`config.mk`:
```
export PLATFORM = asap7
export DESIGN_NAME = sysid_check_master_flat
export DESIGN_NICKNAME = d
export VERILOG_FILES = /design/src/rtl/sysid_check_master_pkg.sv /design/src/rtl/sysid_check_master_if.sv /design/src/rtl/sysid_check_master_avm_read_timeout.sv /design/src/rtl/sysid_check_master.sv /design/src/flat_wrapper.sv
export SDC_FILE = /design/constraint.sdc
export NUM_CORES = 1
export LEC_CHECK = 0
export CAP_MARGIN = 10
export CELL_PAD_IN_SITES_DETAIL_PLACEMENT = 0
export CELL_PAD_IN_SITES_GLOBAL_PLACEMENT = 1
export CORE_MARGIN = 2.5
export CORE_UTILIZATION = 49
export CORNER = TC
export CTS_CLUSTER_SIZE = 12
export DETAILED_ROUTE_END_ITERATION = 10
export DONT_BUFFER_PORTS = 1
export PLACE_DENSITY_LB_ADDON = 0.08
export SLEW_MARGIN = 20
export SYNTH_ARGS = -nofsm -noshare
export SYNTH_HDL_FRONTEND = slang
export SYNTH_SLANG_ARGS = --single-unit
```
`constraint.sdc`:
```
# times in ps, capacitances in fF
create_clock -name clk -period 360 [get_ports clk]
set_input_delay 72 -clock clk [delete_from_list [all_inputs] [get_ports clk]]
set_output_delay 72 -clock clk [all_outputs]
set_load 10 [all_outputs]
```
`src/rtl/sysid_check_master_pkg.sv`:
```
// Shared state encoding, bus addresses and data width for the system-ID check master.
package sysid_check_master_pkg;

    localparam int DATA_W = 32;

    localparam logic ADDR_ID = 1'b0;
    localparam logic ADDR_TS = 1'b1;

    typedef enum logic [1:0] {
        ST_IDLE   = 2'd0,
        ST_RD_ID  = 2'd1,
        ST_RD_TS  = 2'd2,
        ST_REPORT = 2'd3
    } state_e;

endpackage

```
`src/rtl/sysid_check_master_if.sv`:
```
// Avalon-MM read-only bus between the check master and the system-ID slave.
interface sysid_check_master_if;
    import sysid_check_master_pkg::*;

    logic              avm_address;
    logic              avm_read;
    logic              avm_waitrequest;
    logic [DATA_W-1:0] avm_readdata;

    modport master (
        output avm_address,
        output avm_read,
        input  avm_waitrequest,
        input  avm_readdata
    );

    modport slave (
        input  avm_address,
        input  avm_read,
        output avm_waitrequest,
        output avm_readdata
    );

endinterface

```
`src/rtl/sysid_check_master_avm_read_timeout.sv`:
```
// Stall counter for a single Avalon read: counts stalled cycles, flags the last allowed one.
module avm_read_timeout #(
    parameter int TIMEOUT_CYCLES = 256,
    parameter int TO_W           = 9
) (
    input  logic clk,
    input  logic reset_n,
    input  logic clr,
    input  logic en,
    output logic expired
);

    logic [TO_W-1:0] cnt_q;
    logic [TO_W-1:0] cnt_d;

    always_comb begin
        cnt_d = cnt_q;
        if (clr) begin
            cnt_d = '0;
        end else if (en) begin
            cnt_d = cnt_q + TO_W'(1);
        end
    end

    always_ff @(posedge clk or negedge reset_n) begin
        if (!reset_n) begin
            cnt_q <= '0;
        end else begin
            cnt_q <= cnt_d;
        end
    end

    // Expired means this stalled cycle is the last one the read may spend waiting.
    assign expired = (cnt_q == TO_W'(TIMEOUT_CYCLES - 1));

endmodule

```
`src/rtl/sysid_check_master.sv`:
```
// Reads the system-ID slave (ID word, then timestamp) and reports whether both match build values.
module sysid_check_master
    import sysid_check_master_pkg::*;
#(
    parameter logic [31:0] EXPECTED_ID    = 32'd1768888067,
    parameter logic [31:0] EXPECTED_TS    = 32'd1227733144,
    parameter int          TIMEOUT_CYCLES = 256,
    parameter int          TO_W           = 9
) (
    input  logic                     clk,
    input  logic                     reset_n,
    input  logic                     start,
    sysid_check_master_if.master     avm,
    output logic                     busy,
    output logic                     done,
    output logic                     id_ok,
    output logic                     ts_ok,
    output logic                     timed_out,
    output logic [DATA_W-1:0]        id_value,
    output logic [DATA_W-1:0]        ts_value
);

    state_e            state_q, state_d;
    logic [DATA_W-1:0] id_value_q, id_value_d;
    logic [DATA_W-1:0] ts_value_q, ts_value_d;
    logic              timed_out_q, timed_out_d;
    logic              id_ok_q, id_ok_d;
    logic              ts_ok_q, ts_ok_d;

    logic rd;
    logic addr;
    logic cnt_clr;
    logic cnt_en;
    logic cnt_expired;
    logic id_match;
    logic ts_match;

    avm_read_timeout #(
        .TIMEOUT_CYCLES (TIMEOUT_CYCLES),
        .TO_W           (TO_W)
    ) u_timeout (
        .clk     (clk),
        .reset_n (reset_n),
        .clr     (cnt_clr),
        .en      (cnt_en),
        .expired (cnt_expired)
    );

    // A timed-out run never reports a match, whatever was captured.
    assign id_match = (id_value_q == EXPECTED_ID) && !timed_out_q;
    assign ts_match = (ts_value_q == EXPECTED_TS) && !timed_out_q;

    always_comb begin
        state_d     = state_q;
        id_value_d  = id_value_q;
        ts_value_d  = ts_value_q;
        timed_out_d = timed_out_q;
        id_ok_d     = id_ok_q;
        ts_ok_d     = ts_ok_q;
        rd          = 1'b0;
        addr        = ADDR_ID;
        cnt_clr     = 1'b0;
        cnt_en      = 1'b0;

        unique case (state_q)
            ST_IDLE: begin
                if (start) begin
                    id_value_d  = '0;
                    ts_value_d  = '0;
                    timed_out_d = 1'b0;
                    id_ok_d     = 1'b0;
                    ts_ok_d     = 1'b0;
                    cnt_clr     = 1'b1;
                    state_d     = ST_RD_ID;
                end
            end
            ST_RD_ID, ST_RD_TS: begin
                rd   = 1'b1;
                addr = (state_q == ST_RD_TS) ? ADDR_TS : ADDR_ID;
                // Completion is tested first so a slave answering on the last allowed cycle wins.
                if (!avm.avm_waitrequest) begin
                    cnt_clr = 1'b1;
                    if (state_q == ST_RD_ID) begin
                        id_value_d = avm.avm_readdata;
                        state_d    = ST_RD_TS;
                    end else begin
                        ts_value_d = avm.avm_readdata;
                        state_d    = ST_REPORT;
                    end
                end else if (cnt_expired) begin
                    timed_out_d = 1'b1;
                    state_d     = ST_REPORT;
                end else begin
                    cnt_en = 1'b1;
                end
            end
            ST_REPORT: begin
                id_ok_d = id_match;
                ts_ok_d = ts_match;
                state_d = ST_IDLE;
            end
            default: state_d = ST_IDLE;
        endcase
    end

    always_ff @(posedge clk or negedge reset_n) begin
        if (!reset_n) begin
            state_q     <= ST_IDLE;
            id_value_q  <= '0;
            ts_value_q  <= '0;
            timed_out_q <= 1'b0;
            id_ok_q     <= 1'b0;
            ts_ok_q     <= 1'b0;
        end else begin
            state_q     <= state_d;
            id_value_q  <= id_value_d;
            ts_value_q  <= ts_value_d;
            timed_out_q <= timed_out_d;
            id_ok_q     <= id_ok_d;
            ts_ok_q     <= ts_ok_d;
        end
    end

    assign avm.avm_read    = rd;
    assign avm.avm_address = addr;

    assign busy      = (state_q != ST_IDLE);
    assign done      = (state_q == ST_REPORT);
    // The verdict is presented alongside done, then held by the flags registered at its end.
    assign id_ok     = (state_q == ST_REPORT) ? id_match : id_ok_q;
    assign ts_ok     = (state_q == ST_REPORT) ? ts_match : ts_ok_q;
    assign timed_out = timed_out_q;
    assign id_value  = id_value_q;
    assign ts_value  = ts_value_q;

endmodule

```
`src/flat_wrapper.sv`:
```
// flat-port wrapper written by rule: the top's interface ports become plain ports
module sysid_check_master_flat import sysid_check_master_pkg::*;
#(
    parameter logic [31:0] EXPECTED_ID    = 32'd1768888067,
    parameter logic [31:0] EXPECTED_TS    = 32'd1227733144,
    parameter int          TIMEOUT_CYCLES = 256,
    parameter int          TO_W           = 9
)
  (clk, reset_n, start, busy, done, id_ok, ts_ok, timed_out, id_value, ts_value, avm_avm_address, avm_avm_read, avm_avm_waitrequest, avm_avm_readdata);
  sysid_check_master_if avm_i ();
  input  logic clk;
  input  logic reset_n;
  input  logic start;
  output logic busy;
  output logic done;
  output logic id_ok;
  output logic ts_ok;
  output logic timed_out;
  output logic [DATA_W-1:0] id_value;
  output logic [DATA_W-1:0] ts_value;
  output wire logic [$bits(avm_i.avm_address)-1:0] avm_avm_address;
  output wire logic [$bits(avm_i.avm_read)-1:0] avm_avm_read;
  input wire logic [$bits(avm_i.avm_waitrequest)-1:0] avm_avm_waitrequest;
  input wire logic [$bits(avm_i.avm_readdata)-1:0] avm_avm_readdata;
  assign avm_avm_address = avm_i.avm_address;
  assign avm_avm_read = avm_i.avm_read;
  assign avm_i.avm_waitrequest = avm_avm_waitrequest;
  assign avm_i.avm_readdata = avm_avm_readdata;
  sysid_check_master #(.EXPECTED_ID(EXPECTED_ID), .EXPECTED_TS(EXPECTED_TS), .TIMEOUT_CYCLES(TIMEOUT_CYCLES), .TO_W(TO_W)) u_core (.clk(clk), .reset_n(reset_n), .start(start), .avm(avm_i), .busy(busy), .done(done), .id_ok(id_ok), .ts_ok(ts_ok), .timed_out(timed_out), .id_value(id_value), .ts_value(ts_value));
endmodule
```
==> results.rst, run 1 <==
.. list-table::
   :header-rows: 1

   * - Metric
     - Value
   * - Number of nets in the finished design
     - about 570
   * - Routed length on M2
     - 480 um
   * - Pin count of the biggest net entering global routing
     - 79
   * - Highest Signal Layer
     - M5
   * - Number of max-cap violations
     - 0
   * - Part of the total power dissipated in combinational logic
     - 61.1%
   * - Number of warnings reported in the yosys synthesis log
     - 1
   * - Overall fraction of global-route tracks in use
     - 6.424%
   * - Headroom to the max-slew limit
     - 48.04%
   * - Post-placement cell count
     - roughly 600
   * - Register-to-register setup slack
     - 60 ps
   * - M4 Wirelength
     - between 150 and 200 um
   * - Antenna Diode Count
     - 0
   * - Total gr overflow
     - 0
   * - Main combinational cell family by area after synthesis
     - simple AND/OR/NAND/NOR gates
   * - Leading cell types by total area after synthesis
     - DFFASRHQNx1_ASAP7_75t_R (52%), NOR2x1_ASAP7_75t_R (11%), AO21x1_ASAP7_75t_R (10%)
   * - Number of clock sinks
     - 78
   * - P_int
     - 0.0007094 W
   * - Critical Path Sink Type
     - primary output
   * - Core footprint
     - 112.6 sq um
   * - Die Height
     - 15.78 um
   * - Instance count of the mapped netlist
     - around 420
   * - Register-to-Register Path Depth
     - 5
   * - Iter 0 DRT Violations
     - 124
   * - Launch instance of the worst register-to-register path
     - u_core.u_timeout.cnt_q[1]
   * - Post-route fraction of the period consumed by the critical path
     - 105.1%
   * - Setup WS post-layout
     - -18.52 ps
   * - Drt pass-1 iters
     - 4
   * - Effective utilization at floorplan
     - 50.56%
   * - Peak supply drop
     - 10,230 uV
   * - Routed wl M3
     - 577 um
   * - Layout overhead on the synthesized area
     - 19.72%
   * - Clock slew at reported path FFs
     - 23 ps
   * - Clock power share
     - 11.7%
   * - Final clock skew
     - 4.261 ps
   * - Slowest cell on the critical path
     - DFFASRHQNx1_ASAP7_75t_R
   * - Fraction of the mapped netlist area in simple logic gates
     - 25.15%
   * - Critical path class
     - reg -> out
   * - Endpoint of the worst-slack reg-to-reg timing path
     - u_core.u_timeout.cnt_q[5]
   * - Final weighted congestion of routability-driven global placement
     - 0.5728
   * - Kind of cell with the highest combined delay on the critical path
     - simple AND/OR/NAND/NOR gates
   * - Horizontal extent of the die
     - 15.78 um
   * - Maximum number of buffers from clock root to sink
     - 2
   * - Source of the critical timing path
     - u_core.ts_value[13]
   * - Violations in the final reports
     - setup timing
   * - Hold violation total from the final report
     - 0
   * - Top Ports
     - 107
   * - WL/cell
     - 2.148 um
   * - Share of cells above drive strength 1
     - 24.31%
   * - Leakage power of the design
     - 46.29 nW
   * - Compound-gate portion of the synthesized area
     - 13.11%
   * - Type of the tightest min-delay check
     - in -> async
   * - Worst-path maximum fanout
     - 2
   * - Status
     - finished, violations left
   * - Power per standard cell area
     - 21,790 nW/um^2
   * - Post-synth design cell area
     - 56.92 sq um
   * - Count of buffering cells on the critical path with inverters included
     - 2
   * - Number of buffers created by CTS
     - 9
   * - Worst-skew pair later-pin latency
     - 62 ps
   * - Total of fill cells in the finished design
     - ~660
   * - Worst Tran Pin Value
     - about 170 ps
   * - Worst Hold Slack
     - around 16 ps
   * - Count of input and output buffers
     - 0
   * - Vias per cell
     - 6.364
   * - List of cells traversed by the critical path
     - INVx1 > AND4x1 > AND5x1 > AND4x1 > AO21x1 > BUFx6f
   * - DPL Wire Length
     - 1023 um
   * - Max stage delay on crit path
     - 64 ps
   * - Clock tree from TritonCTS
     - done
   * - CP Data Required Time
     - 288 ps
   * - Syn_area_per_cell
     - 0.1372 sq um
   * - Proportion of power drawn by flip-flops and latches
     - 27.2%
   * - Vias in the first global route
     - 3,652
   * - Unrepaired setup endpoints after global routing
     - yes
   * - Critical path arrival
     - 307 ps
   * - Final non-filler cell total
     - 621
   * - Clock Tree Root
     - BUFx4_ASAP7_75t_R
   * - Largest area contributor in the netlist
     - DFFASRHQNx1_ASAP7_75t_R
   * - Die Outline Area
     - 248.9 sq um
   * - Final number of setup-violating endpoints
     - 2
   * - Core occupancy in the finished layout
     - between 60% and 70%
   * - Switching share of power
     - between 50% and 60%
   * - Sequential cell area fraction in the yosys report
     - slightly above 50%
   * - Synth Register Bits
     - 78
   * - Arithmetic-cell share of the synthesized area counting full adders, half adders and majority gates
     - 0%
   * - Maximum level of the CTS H-tree
     - 3
   * - Time the final worst path needs with I/O delays and setup
     - 378.5 ps
   * - Xor and xnor fraction of the mapped netlist area
     - 1.409%
   * - Total number of placement rows
     - 39
   * - Wire length of the first global-routing pass
     - 2019 um
   * - Final antenna-violating net count
     - 0
   * - Dominant cell type by count on the critical path
     - AND4x1_ASAP7_75t_R
   * - Post-synth cell types
     - 28
   * - Critical path launch point type
     - flop
   * - DR vias
     - 3,952
   * - Synth top area share
     - 51.95%
   * - Max Transition Viols Final
     - 0
   * - Post-detailed-route DRC marker count
     - 0
   * - Switching power
     - between 0.0007 and 0.0008 W
   * - Total detailed-routing wirelength
     - 1334 um
   * - Maximum frequency from static timing analysis
     - 2.642 GHz
state kept, by name, indices dropped and copies added, names as in the netlist:
| signal | count |
|---|---|
| u_core.id_ok_q | 1 |
| u_core.id_value | 32 |
| u_core.state_q | 2 |
| u_core.timed_out | 1 |
| u_core.ts_ok_q | 1 |
| u_core.ts_value | 32 |
| u_core.u_timeout.cnt_q | 9 |
cells in the final DEF (no fill, tap or decap), types with 5 or more instances in the layout:
cell                     count
DFFASRHQNx1_ASAP7_75t_R     78
TIEHIx1_ASAP7_75t_R         78
INVx1_ASAP7_75t_R           73
NOR2x1_ASAP7_75t_R          71
AO21x1_ASAP7_75t_R          68
BUFx3_ASAP7_75t_R           49
AND2x2_ASAP7_75t_R          40
AND4x1_ASAP7_75t_R          17
BUFx4_ASAP7_75t_R            9
OR3x1_ASAP7_75t_R            6
NAND2x1_ASAP7_75t_R          5
cell families after synthesis:
family	Yosys count
AND/OR/NAND/NOR	156
XOR/XNOR	5
buffers and inverters	94
flip-flops	78
other	1
AO/OA/AOI/OAI	81
worst register-to-register path, stage delays in order, from the launching register on:
cell and delay [ps]:
DFFASRHQNx1_ASAP7_75t_R 73, OR4x2_ASAP7_75t_R 61, OR4x2_ASAP7_75t_R 64, NAND2x2_ASAP7_75t_R 29, AO221x2_ASAP7_75t_R 38, AND2x4_ASAP7_75t_R 19
synthesized netlist by cell type:
cell type,number
AND2x2_ASAP7_75t_R,40
AND2x4_ASAP7_75t_R,2
AND3x1_ASAP7_75t_R,4
AND4x1_ASAP7_75t_R,17
AND4x2_ASAP7_75t_R,1
AND5x1_ASAP7_75t_R,3
AO21x1_ASAP7_75t_R,68
AO21x2_ASAP7_75t_R,1
AO221x2_ASAP7_75t_R,1
AO32x1_ASAP7_75t_R,2
AOI21x1_ASAP7_75t_R,2
BUFx2_ASAP7_75t_R,15
BUFx3_ASAP7_75t_R,4
DFFASRHQNx1_ASAP7_75t_R,78
INVx1_ASAP7_75t_R,75
NAND2x1_ASAP7_75t_R,5
NAND2x2_ASAP7_75t_R,1
NOR2x1_ASAP7_75t_R,71
NOR3x1_ASAP7_75t_R,1
OA211x2_ASAP7_75t_R,2
OA21x2_ASAP7_75t_R,2
OAI21x1_ASAP7_75t_R,3
OR2x2_ASAP7_75t_R,3
OR3x1_ASAP7_75t_R,6
OR4x2_ASAP7_75t_R,2
TIEHIx1_ASAP7_75t_R,1
XNOR2x2_ASAP7_75t_R,4
XOR2x2_ASAP7_75t_R,1
routing by layer:
metal  vias up  track usage, %
M5           0           3.166
M4          65           3.836
M3         244           11.37
M7           -               0
M6           0               0
M2        2173           13.56
M1        1470               -
area by class of cell:
| class | count | area (sq um) | area share [%] |
|---|---|---|---|
| flip-flops and latches | 78 | 29.57 | 43.39 |
| multi-input cells | 242 | 22.67 | 33.27 |
| repair buffers | 54 | 5.045 | 7.403 |
| tie cells | 78 | 3.412 | 5.006 |
| inverters | 75 | 3.310 | 4.857 |
| well taps | 78 | 2.274 | 3.338 |
| clock buffers | 14 | 1.720 | 2.525 |
| clock inverters | 2 | 0.1458 | 0.2139 |
what timing repair did:
action | in CTS | in global routing
endpoints found under the hold margin | 78 | 0
setup buffers | 4 | 9
setup endpoints to repair | 2 | 2
pin swaps | 6 | 2
hold buffers | 1 | 0
power by group through the flow:
stage                     sequential (W)  combinational, W  clock [W]
final                           0.000404          0.000907   0.000174
after global routing            0.000409          0.000948   0.000185
after CTS                       0.000405          0.000900   0.000178
after detailed placement        0.000412          0.000885          0
after floorplan                 0.000400          0.000771          0
after global placement          0.000411          0.000882          0
how the worst max path moves through the flow:
stage / cells past startpoint / slack (ps) / to
after floorplan: 5 / 0.004 / ts_ok
after global placement: 6 / 46 / ts_ok
after detailed placement: 6 / 45 / ts_ok
after CTS: 6 / -22 / ts_ok
after global routing: 6 / -32 / ts_ok
final: 6 / -19 / ts_ok
through the flow:
step	total power, W	cell area, sq um	TNS, ps	worst slack, ps
floorplan	0.001171	60.32	0	0.003691
global placement	0.001293	64.88	0	46.41
detailed placement	0.001297	64.88	0	45.45
CTS	0.001484	67.36	-37.93	-21.68
global route	0.001542	68.15	-53.59	-31.59
finish	0.001485	68.15	-28.85	-18.52
No activity file was read; power rests on OpenSTA's default activity.
==> run 2: changes to the inputs <==
--- a/config.mk
+++ b/config.mk
@@ -14,7 +14,9 @@
 export CTS_CLUSTER_SIZE = 12
 export DETAILED_ROUTE_END_ITERATION = 10
 export DONT_BUFFER_PORTS = 1
+export GPL_ROUTABILITY_DRIVEN = 0
 export PLACE_DENSITY_LB_ADDON = 0.08
+export RECOVER_POWER = 100
 export SLEW_MARGIN = 20
 export SYNTH_ARGS = -nofsm -noshare
 export SYNTH_HDL_FRONTEND = slang
==> run 2 against run 1 <==
  * The flow finishes with violations (slew limit, setup timing)
  * Largest power group unchanged
  * Cell count unchanged
  * Clock power is essentially flat
  * Critical path depth is the same
  * Utilization fell by 0.80 points
  * Worst setup slack improved by 0.69 ps
  * Maximum frequency is 0.18% higher
  * Via count fell by 0.23%
  * Sequential share of layout area is 0.58 points higher
  * Largest cell class unchanged
  * Combinational power decreased by 2.9%
  * Critical endpoint unchanged
  * Clock skew rose by 0.24 ps
  * Clock-buffer cell count stayed put
==> results.rst, run 2 (synthesis results as in run 1) <==
.. list-table::
   :header-rows: 1

   * - Metric
     - Value
   * - Unrepaired setup endpoints after global routing
     - yes
   * - Switching share of power
     - roughly 53%
   * - Pin count of the biggest net entering global routing
     - 79
   * - Core footprint
     - 112.6 sq um
   * - Number of buffers created by CTS
     - 9
   * - Antenna Diode Count
     - 0
   * - Final number of setup-violating endpoints
     - 2
   * - Aggregate negative setup slack
     - -27.89 ps
   * - Leakage power of the design
     - 43.98 nW
   * - Total number of placement rows
     - 39
   * - Final antenna-violating net count
     - 0
   * - Final clock skew
     - 4.505 ps
   * - Critical path arrival
     - around 300 ps
   * - Effective utilization at floorplan
     - 50.56%
   * - Total detailed-routing wirelength
     - about 1300 um
   * - Drt pass-1 iters
     - 4
   * - CP Data Required Time
     - 288 ps
   * - Number of max-cap violations
     - 0
   * - Iter 0 DRT Violations
     - 94
   * - Most frequent cells in the layout
     - DFFASRHQNx1_ASAP7_75t_R (78), TIEHIx1_ASAP7_75t_R (78), INVx1_ASAP7_75t_R (73), NOR2x1_ASAP7_75t_R (71), AO21x1_ASAP7_75t_R (68)
   * - Critical path launch point type
     - flop
   * - Vias per cell
     - 6.349
   * - Horizontal extent of the die
     - 15.78 um
   * - Proportion of power drawn by flip-flops and latches
     - 27.7%
   * - DR vias
     - 3,943
   * - Total of fill cells in the finished design
     - 674
   * - Type of the tightest min-delay check
     - in -> reg
   * - Maximum frequency from static timing analysis
     - 2.647 GHz
   * - Maximum number of buffers from clock root to sink
     - 2
   * - Vias in the first global route
     - 3,652
   * - Total gr overflow
     - 0
   * - Clock slew at reported path FFs
     - 24 ps
   * - Post-placement cell count
     - 591
   * - Hold violation total from the final report
     - 0
   * - Maximum level of the CTS H-tree
     - 3
   * - Number of nets in the finished design
     - roughly 570
   * - Violations in the final reports
     - slew limit, setup timing
   * - Worst-skew pair later-pin latency
     - between 60 and 70 ps
   * - Worst Tran Pin Value
     - 352.2 ps
   * - Clock power share
     - 12.0%
   * - Final non-filler cell total
     - 621
   * - Register-to-register setup slack
     - 28 ps
   * - Switching power
     - 0.0007721 W
   * - DPL Wire Length
     - 1023 um
   * - Layout overhead on the synthesized area
     - 18.14%
   * - Register-to-Register Path Depth
     - 6
   * - Worst-path maximum fanout
     - 2
   * - Post-route fraction of the period consumed by the critical path
     - 105.0%
   * - Status
     - finished, violations left
   * - Critical Path Sink Type
     - primary output
   * - Worst hold path depth
     - 2
   * - P_int
     - just under 0.0007 W
   * - Register area
     - 29.57 sq um
   * - Wire length of the first global-routing pass
     - 2019 um
   * - Headroom to the max-slew limit
     - -10.07%
   * - Peak supply drop
     - 9964 uV
   * - Critical path class
     - reg -> out
   * - Max Transition Viols Final
     - 79
   * - Overall fraction of global-route tracks in use
     - around 6.4%
   * - Share of cells above drive strength 1
     - 23.76%
   * - Count of input and output buffers
     - 0
   * - Die Height
     - 15.78 um
   * - Top Ports
     - 107
   * - Part of the total power dissipated in combinational logic
     - 60.4%
   * - Power per standard cell area
     - 21,700 nW/um^2
   * - WL/cell
     - 2.155 um
   * - Setup WS post-layout
     - -17.83 ps
   * - Time the final worst path needs with I/O delays and setup
     - 377.8 ps
   * - Clock Tree Root
     - BUFx4_ASAP7_75t_R
   * - Die Outline Area
     - 248.9 sq um
   * - Clock tree from TritonCTS
     - done
   * - Number of clock sinks
     - between 70 and 80
   * - Post-detailed-route DRC marker count
     - 0
   * - Area taken by multi-input logic gates
     - 22.58 sq um
[run 2: area by class of cell]
class / instances / share of cell area (%)
Inverter: 75 / 4.922
Tap cell: 78 / 3.382
Tie cell: 78 / 5.074
Multi-Input combinational cell: 242 / 33.59
Sequential cell: 78 / 43.97
Clock inverter: 2 / 0.2168
Timing Repair Buffer: 54 / 6.288
Clock buffer: 14 / 2.559
[run 2: worst max-delay path, cell delays in order, from the launching register on]
cell                     delay, ps
DFFASRHQNx1_ASAP7_75t_R         64
INVx1_ASAP7_75t_R               16
AND4x1_ASAP7_75t_R              32
AND5x1_ASAP7_75t_R              45
AND4x1_ASAP7_75t_R              37
AO21x1_ASAP7_75t_R              23
BUFx6f_ASAP7_75t_R              23
[run 2: power groups by stage]
stage               registers, W  clock network [W]  logic [W]
floorplan               0.000400                  0   0.000771
global placement        0.000411                  0   0.000882
detailed placement      0.000412                  0   0.000885
CTS                     0.000405           0.000178   0.000900
global route            0.000410           0.000185   0.000922
finish                  0.000404           0.000175   0.000881
[run 2: layer usage]
layer | share of wire [%] | track usage, % | vias up | wire, um
M6 | 0 | 0 | 0 | 0
M1 | - | - | 1470 | -
M2 | 36 | 13.56 | 2166 | 487
M5 | 7.3 | 3.166 | 0 | 98
M3 | 43 | 11.37 | 242 | 576
M7 | 0 | 0 | - | 0
M4 | 13 | 3.836 | 65 | 176
[run 2: worst paths after layout]
path | startpoint | end
setup / recovery | u_core.ts_value[13] | ts_ok
hold / removal | avm_avm_readdata[27] | u_core.id_value[27]
setup reg to reg | u_core.state_q[0] | u_core.id_value[31]
hold reg to reg | u_core.u_timeout.cnt_q[4] | u_core.u_timeout.cnt_q[4]
max in group asynchronous | reset_n | u_core.timed_out
min in group asynchronous | reset_n | u_core.ts_value[14]
[run 2: what timing repair did]
action / in CTS / in global routing
endpoints found under the setup margin: 2 / 2
hold buffers: 1 / 0
pin swaps: 6 / 2
setup buffers: 4 / 9
hold endpoints to repair: 78 / 0
[run 2: metrics by stage]
step	hold slack (ps)	worst slack [ps]	area [sq um]	total power, W	util (%)
after CTS	21.20	-21.68	67.36	0.001484	59.83
after floorplan	50.84	0.003691	60.32	0.001171	-
after detailed placement	53.36	45.45	64.88	0.001297	57.63
final	28.41	-17.83	67.24	0.001459	59.73
after global routing	24.24	-31.59	67.24	0.001516	59.73
after global placement	53.22	46.41	64.88	0.001293	57.63
==> run 3: changes to the inputs <==
--- a/config.mk
+++ b/config.mk
@@ -15,6 +15,7 @@
 export DETAILED_ROUTE_END_ITERATION = 10
 export DONT_BUFFER_PORTS = 1
 export GPL_ROUTABILITY_DRIVEN = 0
+export GPL_TIMING_DRIVEN = 0
 export PLACE_DENSITY_LB_ADDON = 0.08
 export RECOVER_POWER = 100
 export SLEW_MARGIN = 20
==> run 3 against run 2 <==
  * The run still ends with slew limit, setup timing unresolved
  * Sequential cell count did not move
  * Worst setup slack got worse by 24 ps
  * Routed wire length rose by 3.7%
  * Register-to-register slack improved by 8 ps
  * Clock power rose by 7%
  * Worst hold slack got worse by 0.76 ps
  * Critical path type unchanged
==> results.rst, run 3 (synthesis results as in run 1) <==
.. list-table::
   :header-rows: 1

   * - Metric
     - Value
   * - Clock Tree Root
     - BUFx4_ASAP7_75t_R
   * - Die Height
     - 15.78 um
   * - Count of input and output buffers
     - 0
   * - Total gr overflow
     - 0
   * - Total number of placement rows
     - 39
   * - DPL Wire Length
     - ~1100 um
   * - Number of max-cap violations
     - 0
   * - Clock tree from TritonCTS
     - done
   * - Proportion of power drawn by flip-flops and latches
     - 27.7%
   * - Post-route fraction of the period consumed by the critical path
     - 111.7%
   * - Leakage power of the design
     - 43.01 nW
   * - Worst-skew pair later-pin latency
     - 63 ps
   * - Source of the critical timing path
     - u_core.ts_value[4]
   * - Wire length of the first global-routing pass
     - 2075 um
   * - Critical path class
     - reg -> out
   * - Pin count of the biggest net entering global routing
     - slightly below 80
   * - Type of the tightest min-delay check
     - in -> reg
   * - Critical path launch point type
     - flop
   * - Switching power
     - a little under 0.0008 W
   * - Drt pass-1 iters
     - 2
   * - Time the final worst path needs with I/O delays and setup
     - about 400 ps
   * - Worst setup path end
     - ts_ok
   * - Die Outline Area
     - 248.9 sq um
   * - Horizontal extent of the die
     - 15.78 um
   * - Hold violation total from the final report
     - 0
   * - Number of clock sinks
     - 78
   * - Antenna Diode Count
     - 0
   * - Post-placement cell count
     - between 500 and 600
   * - Final number of setup-violating endpoints
     - 2
   * - Overall fraction of global-route tracks in use
     - 6.698%
   * - CP Data Required Time
     - 288 ps
   * - Part of the total power dissipated in combinational logic
     - about three fifths
   * - Maximum level of the CTS H-tree
     - 3
   * - Clock power share
     - 12.8%
   * - Switching share of power
     - roughly 53%
   * - Headroom to the max-slew limit
     - -9.966%
   * - Peak supply drop
     - 9525 uV
   * - Critical Path Sink Type
     - primary output
   * - Top Ports
     - 107
   * - Vias per cell
     - 6.453
   * - Critical path arrival
     - 330 ps
   * - Total of fill cells in the finished design
     - 663
   * - Register-to-register setup slack
     - 37 ps
   * - Core footprint
     - around 110 sq um
   * - Clock slew at reported path FFs
     - 25 ps
   * - Final antenna-violating net count
     - 0
   * - Unrepaired setup endpoints after global routing
     - yes
   * - Share of cells above drive strength 1
     - 24.62%
   * - Final non-filler cell total
     - 602
   * - Minimum setup slack after placement
     - -27.54 ps
   * - Number of nets in the finished design
     - 555
   * - Post-detailed-route DRC marker count
     - 0
   * - Status
     - finished, violations left
   * - Worst-path maximum fanout
     - 2
   * - Setup WS post-layout
     - -42.07 ps
   * - Total detailed-routing wirelength
     - 1387 um
   * - Max Transition Viols Final
     - a little under 80
   * - Overall power
     - 0.001472 W
   * - Endpoint of the worst-slack reg-to-reg timing path
     - u_core.ts_value[16]
   * - Launch instance of the worst register-to-register path
     - u_core.state_q[1]
   * - Iter 0 DRT Violations
     - 75
   * - Worst Tran Pin Value
     - 351.9 ps
   * - Register-to-Register Path Depth
     - 8
   * - Maximum number of buffers from clock root to sink
     - 2
   * - DR vias
     - 3,885
   * - P_int
     - 0.0006849 W
   * - Power per standard cell area
     - 22,130 nW/um^2
   * - WL/cell
     - 2.304 um
   * - Effective utilization at floorplan
     - 50.56%
   * - Violations in the final reports
     - slew limit, setup timing
   * - Vias in the first global route
     - between 3,000 and 4,000
   * - Maximum frequency from static timing analysis
     - 2.487 GHz
   * - Number of buffers created by CTS
     - 9
   * - Layout overhead on the synthesized area
     - 16.88%
   * - Final clock skew
     - 4.434 ps
   * - Most frequent cells in the layout
     - DFFASRHQNx1_ASAP7_75t_R (78), TIEHIx1_ASAP7_75t_R (78), NOR2x1_ASAP7_75t_R (70), AO21x1_ASAP7_75t_R (67), INVx1_ASAP7_75t_R (57)
## run 3: per-stage QoR
step	hold WS [ps]	setup TNS, ps	utilization (%)	instance area [sq um]
finish	27.65	-68.60	59.09	66.53
global route	23.75	-102.2	59.09	66.53
CTS	19.10	-66.87	59.26	66.72
detailed placement	53.01	-27.54	55.59	62.59
global placement	53.21	-29.07	55.59	62.59
floorplan	50.84	0	-	60.32
## run 3: what timing repair did
action,in CTS,in global routing
endpoints found under the setup margin,2,3
pin swaps,8,4
hold endpoints to repair,78,0
hold buffers,1,0
setup buffers,13,2
## run 3: how the worst min path moves through the flow
stage | from | endpoint | cells past startpoint
3_5_place_dp | reset_n | u_core.ts_value[9] | 0
3_3_place_gp | reset_n | u_core.ts_value[11] | 0
2_1_floorplan | reset_n | u_core.id_ok_q | 0
6_report | avm_avm_readdata[20] | u_core.ts_value[20] | 2
4_1_cts | reset_n | u_core.ts_value[9] | 1
5_1_grt | avm_avm_readdata[20] | u_core.ts_value[20] | 2
## run 3: final cells by class
cell class / instances / area (sq um) / area share (%)
tie cells: 78 / 3.412 / 5.128
flip-flops and latches: 78 / 29.57 / 44.44
repair buffers: 16 / 1.312 / 1.972
plain buffers: 19 / 1.385 / 2.082
multi-input cells: 242 / 22.77 / 34.23
clock buffers: 15 / 1.954 / 2.937
clock inverters: 1 / 0.07290 / 0.1096
inverters: 75 / 3.776 / 5.676
well taps: 78 / 2.274 / 3.419
## run 3: layer usage
layer	global-route usage, %	up-vias	wire, um
M4	4.294	67	200
M3	11.84	250	602
M2	14.09	2136	485
M6	0	0	0
M1	-	1432	-
M7	0	-	0
M5	3.069	0	99
## run 3: power groups by stage
stage | logic, W | clock network [W] | registers (W)
after global routing | 0.000915 | 0.000198 | 0.000413
after floorplan | 0.000771 | 0 | 0.000400
final | 0.000877 | 0.000188 | 0.000407
after detailed placement | 0.000848 | 0 | 0.000410
after global placement | 0.000844 | 0 | 0.000409
after CTS | 0.000889 | 0.000191 | 0.000407
## run 3: worst max-delay path: stages, from the launching register on
cell	delay, ps
DFFASRHQNx1_ASAP7_75t_R	71
INVx3_ASAP7_75t_R	30
AND4x1_ASAP7_75t_R	38
AND5x1_ASAP7_75t_R	44
AND4x1_ASAP7_75t_R	38
AO21x2_ASAP7_75t_R	43
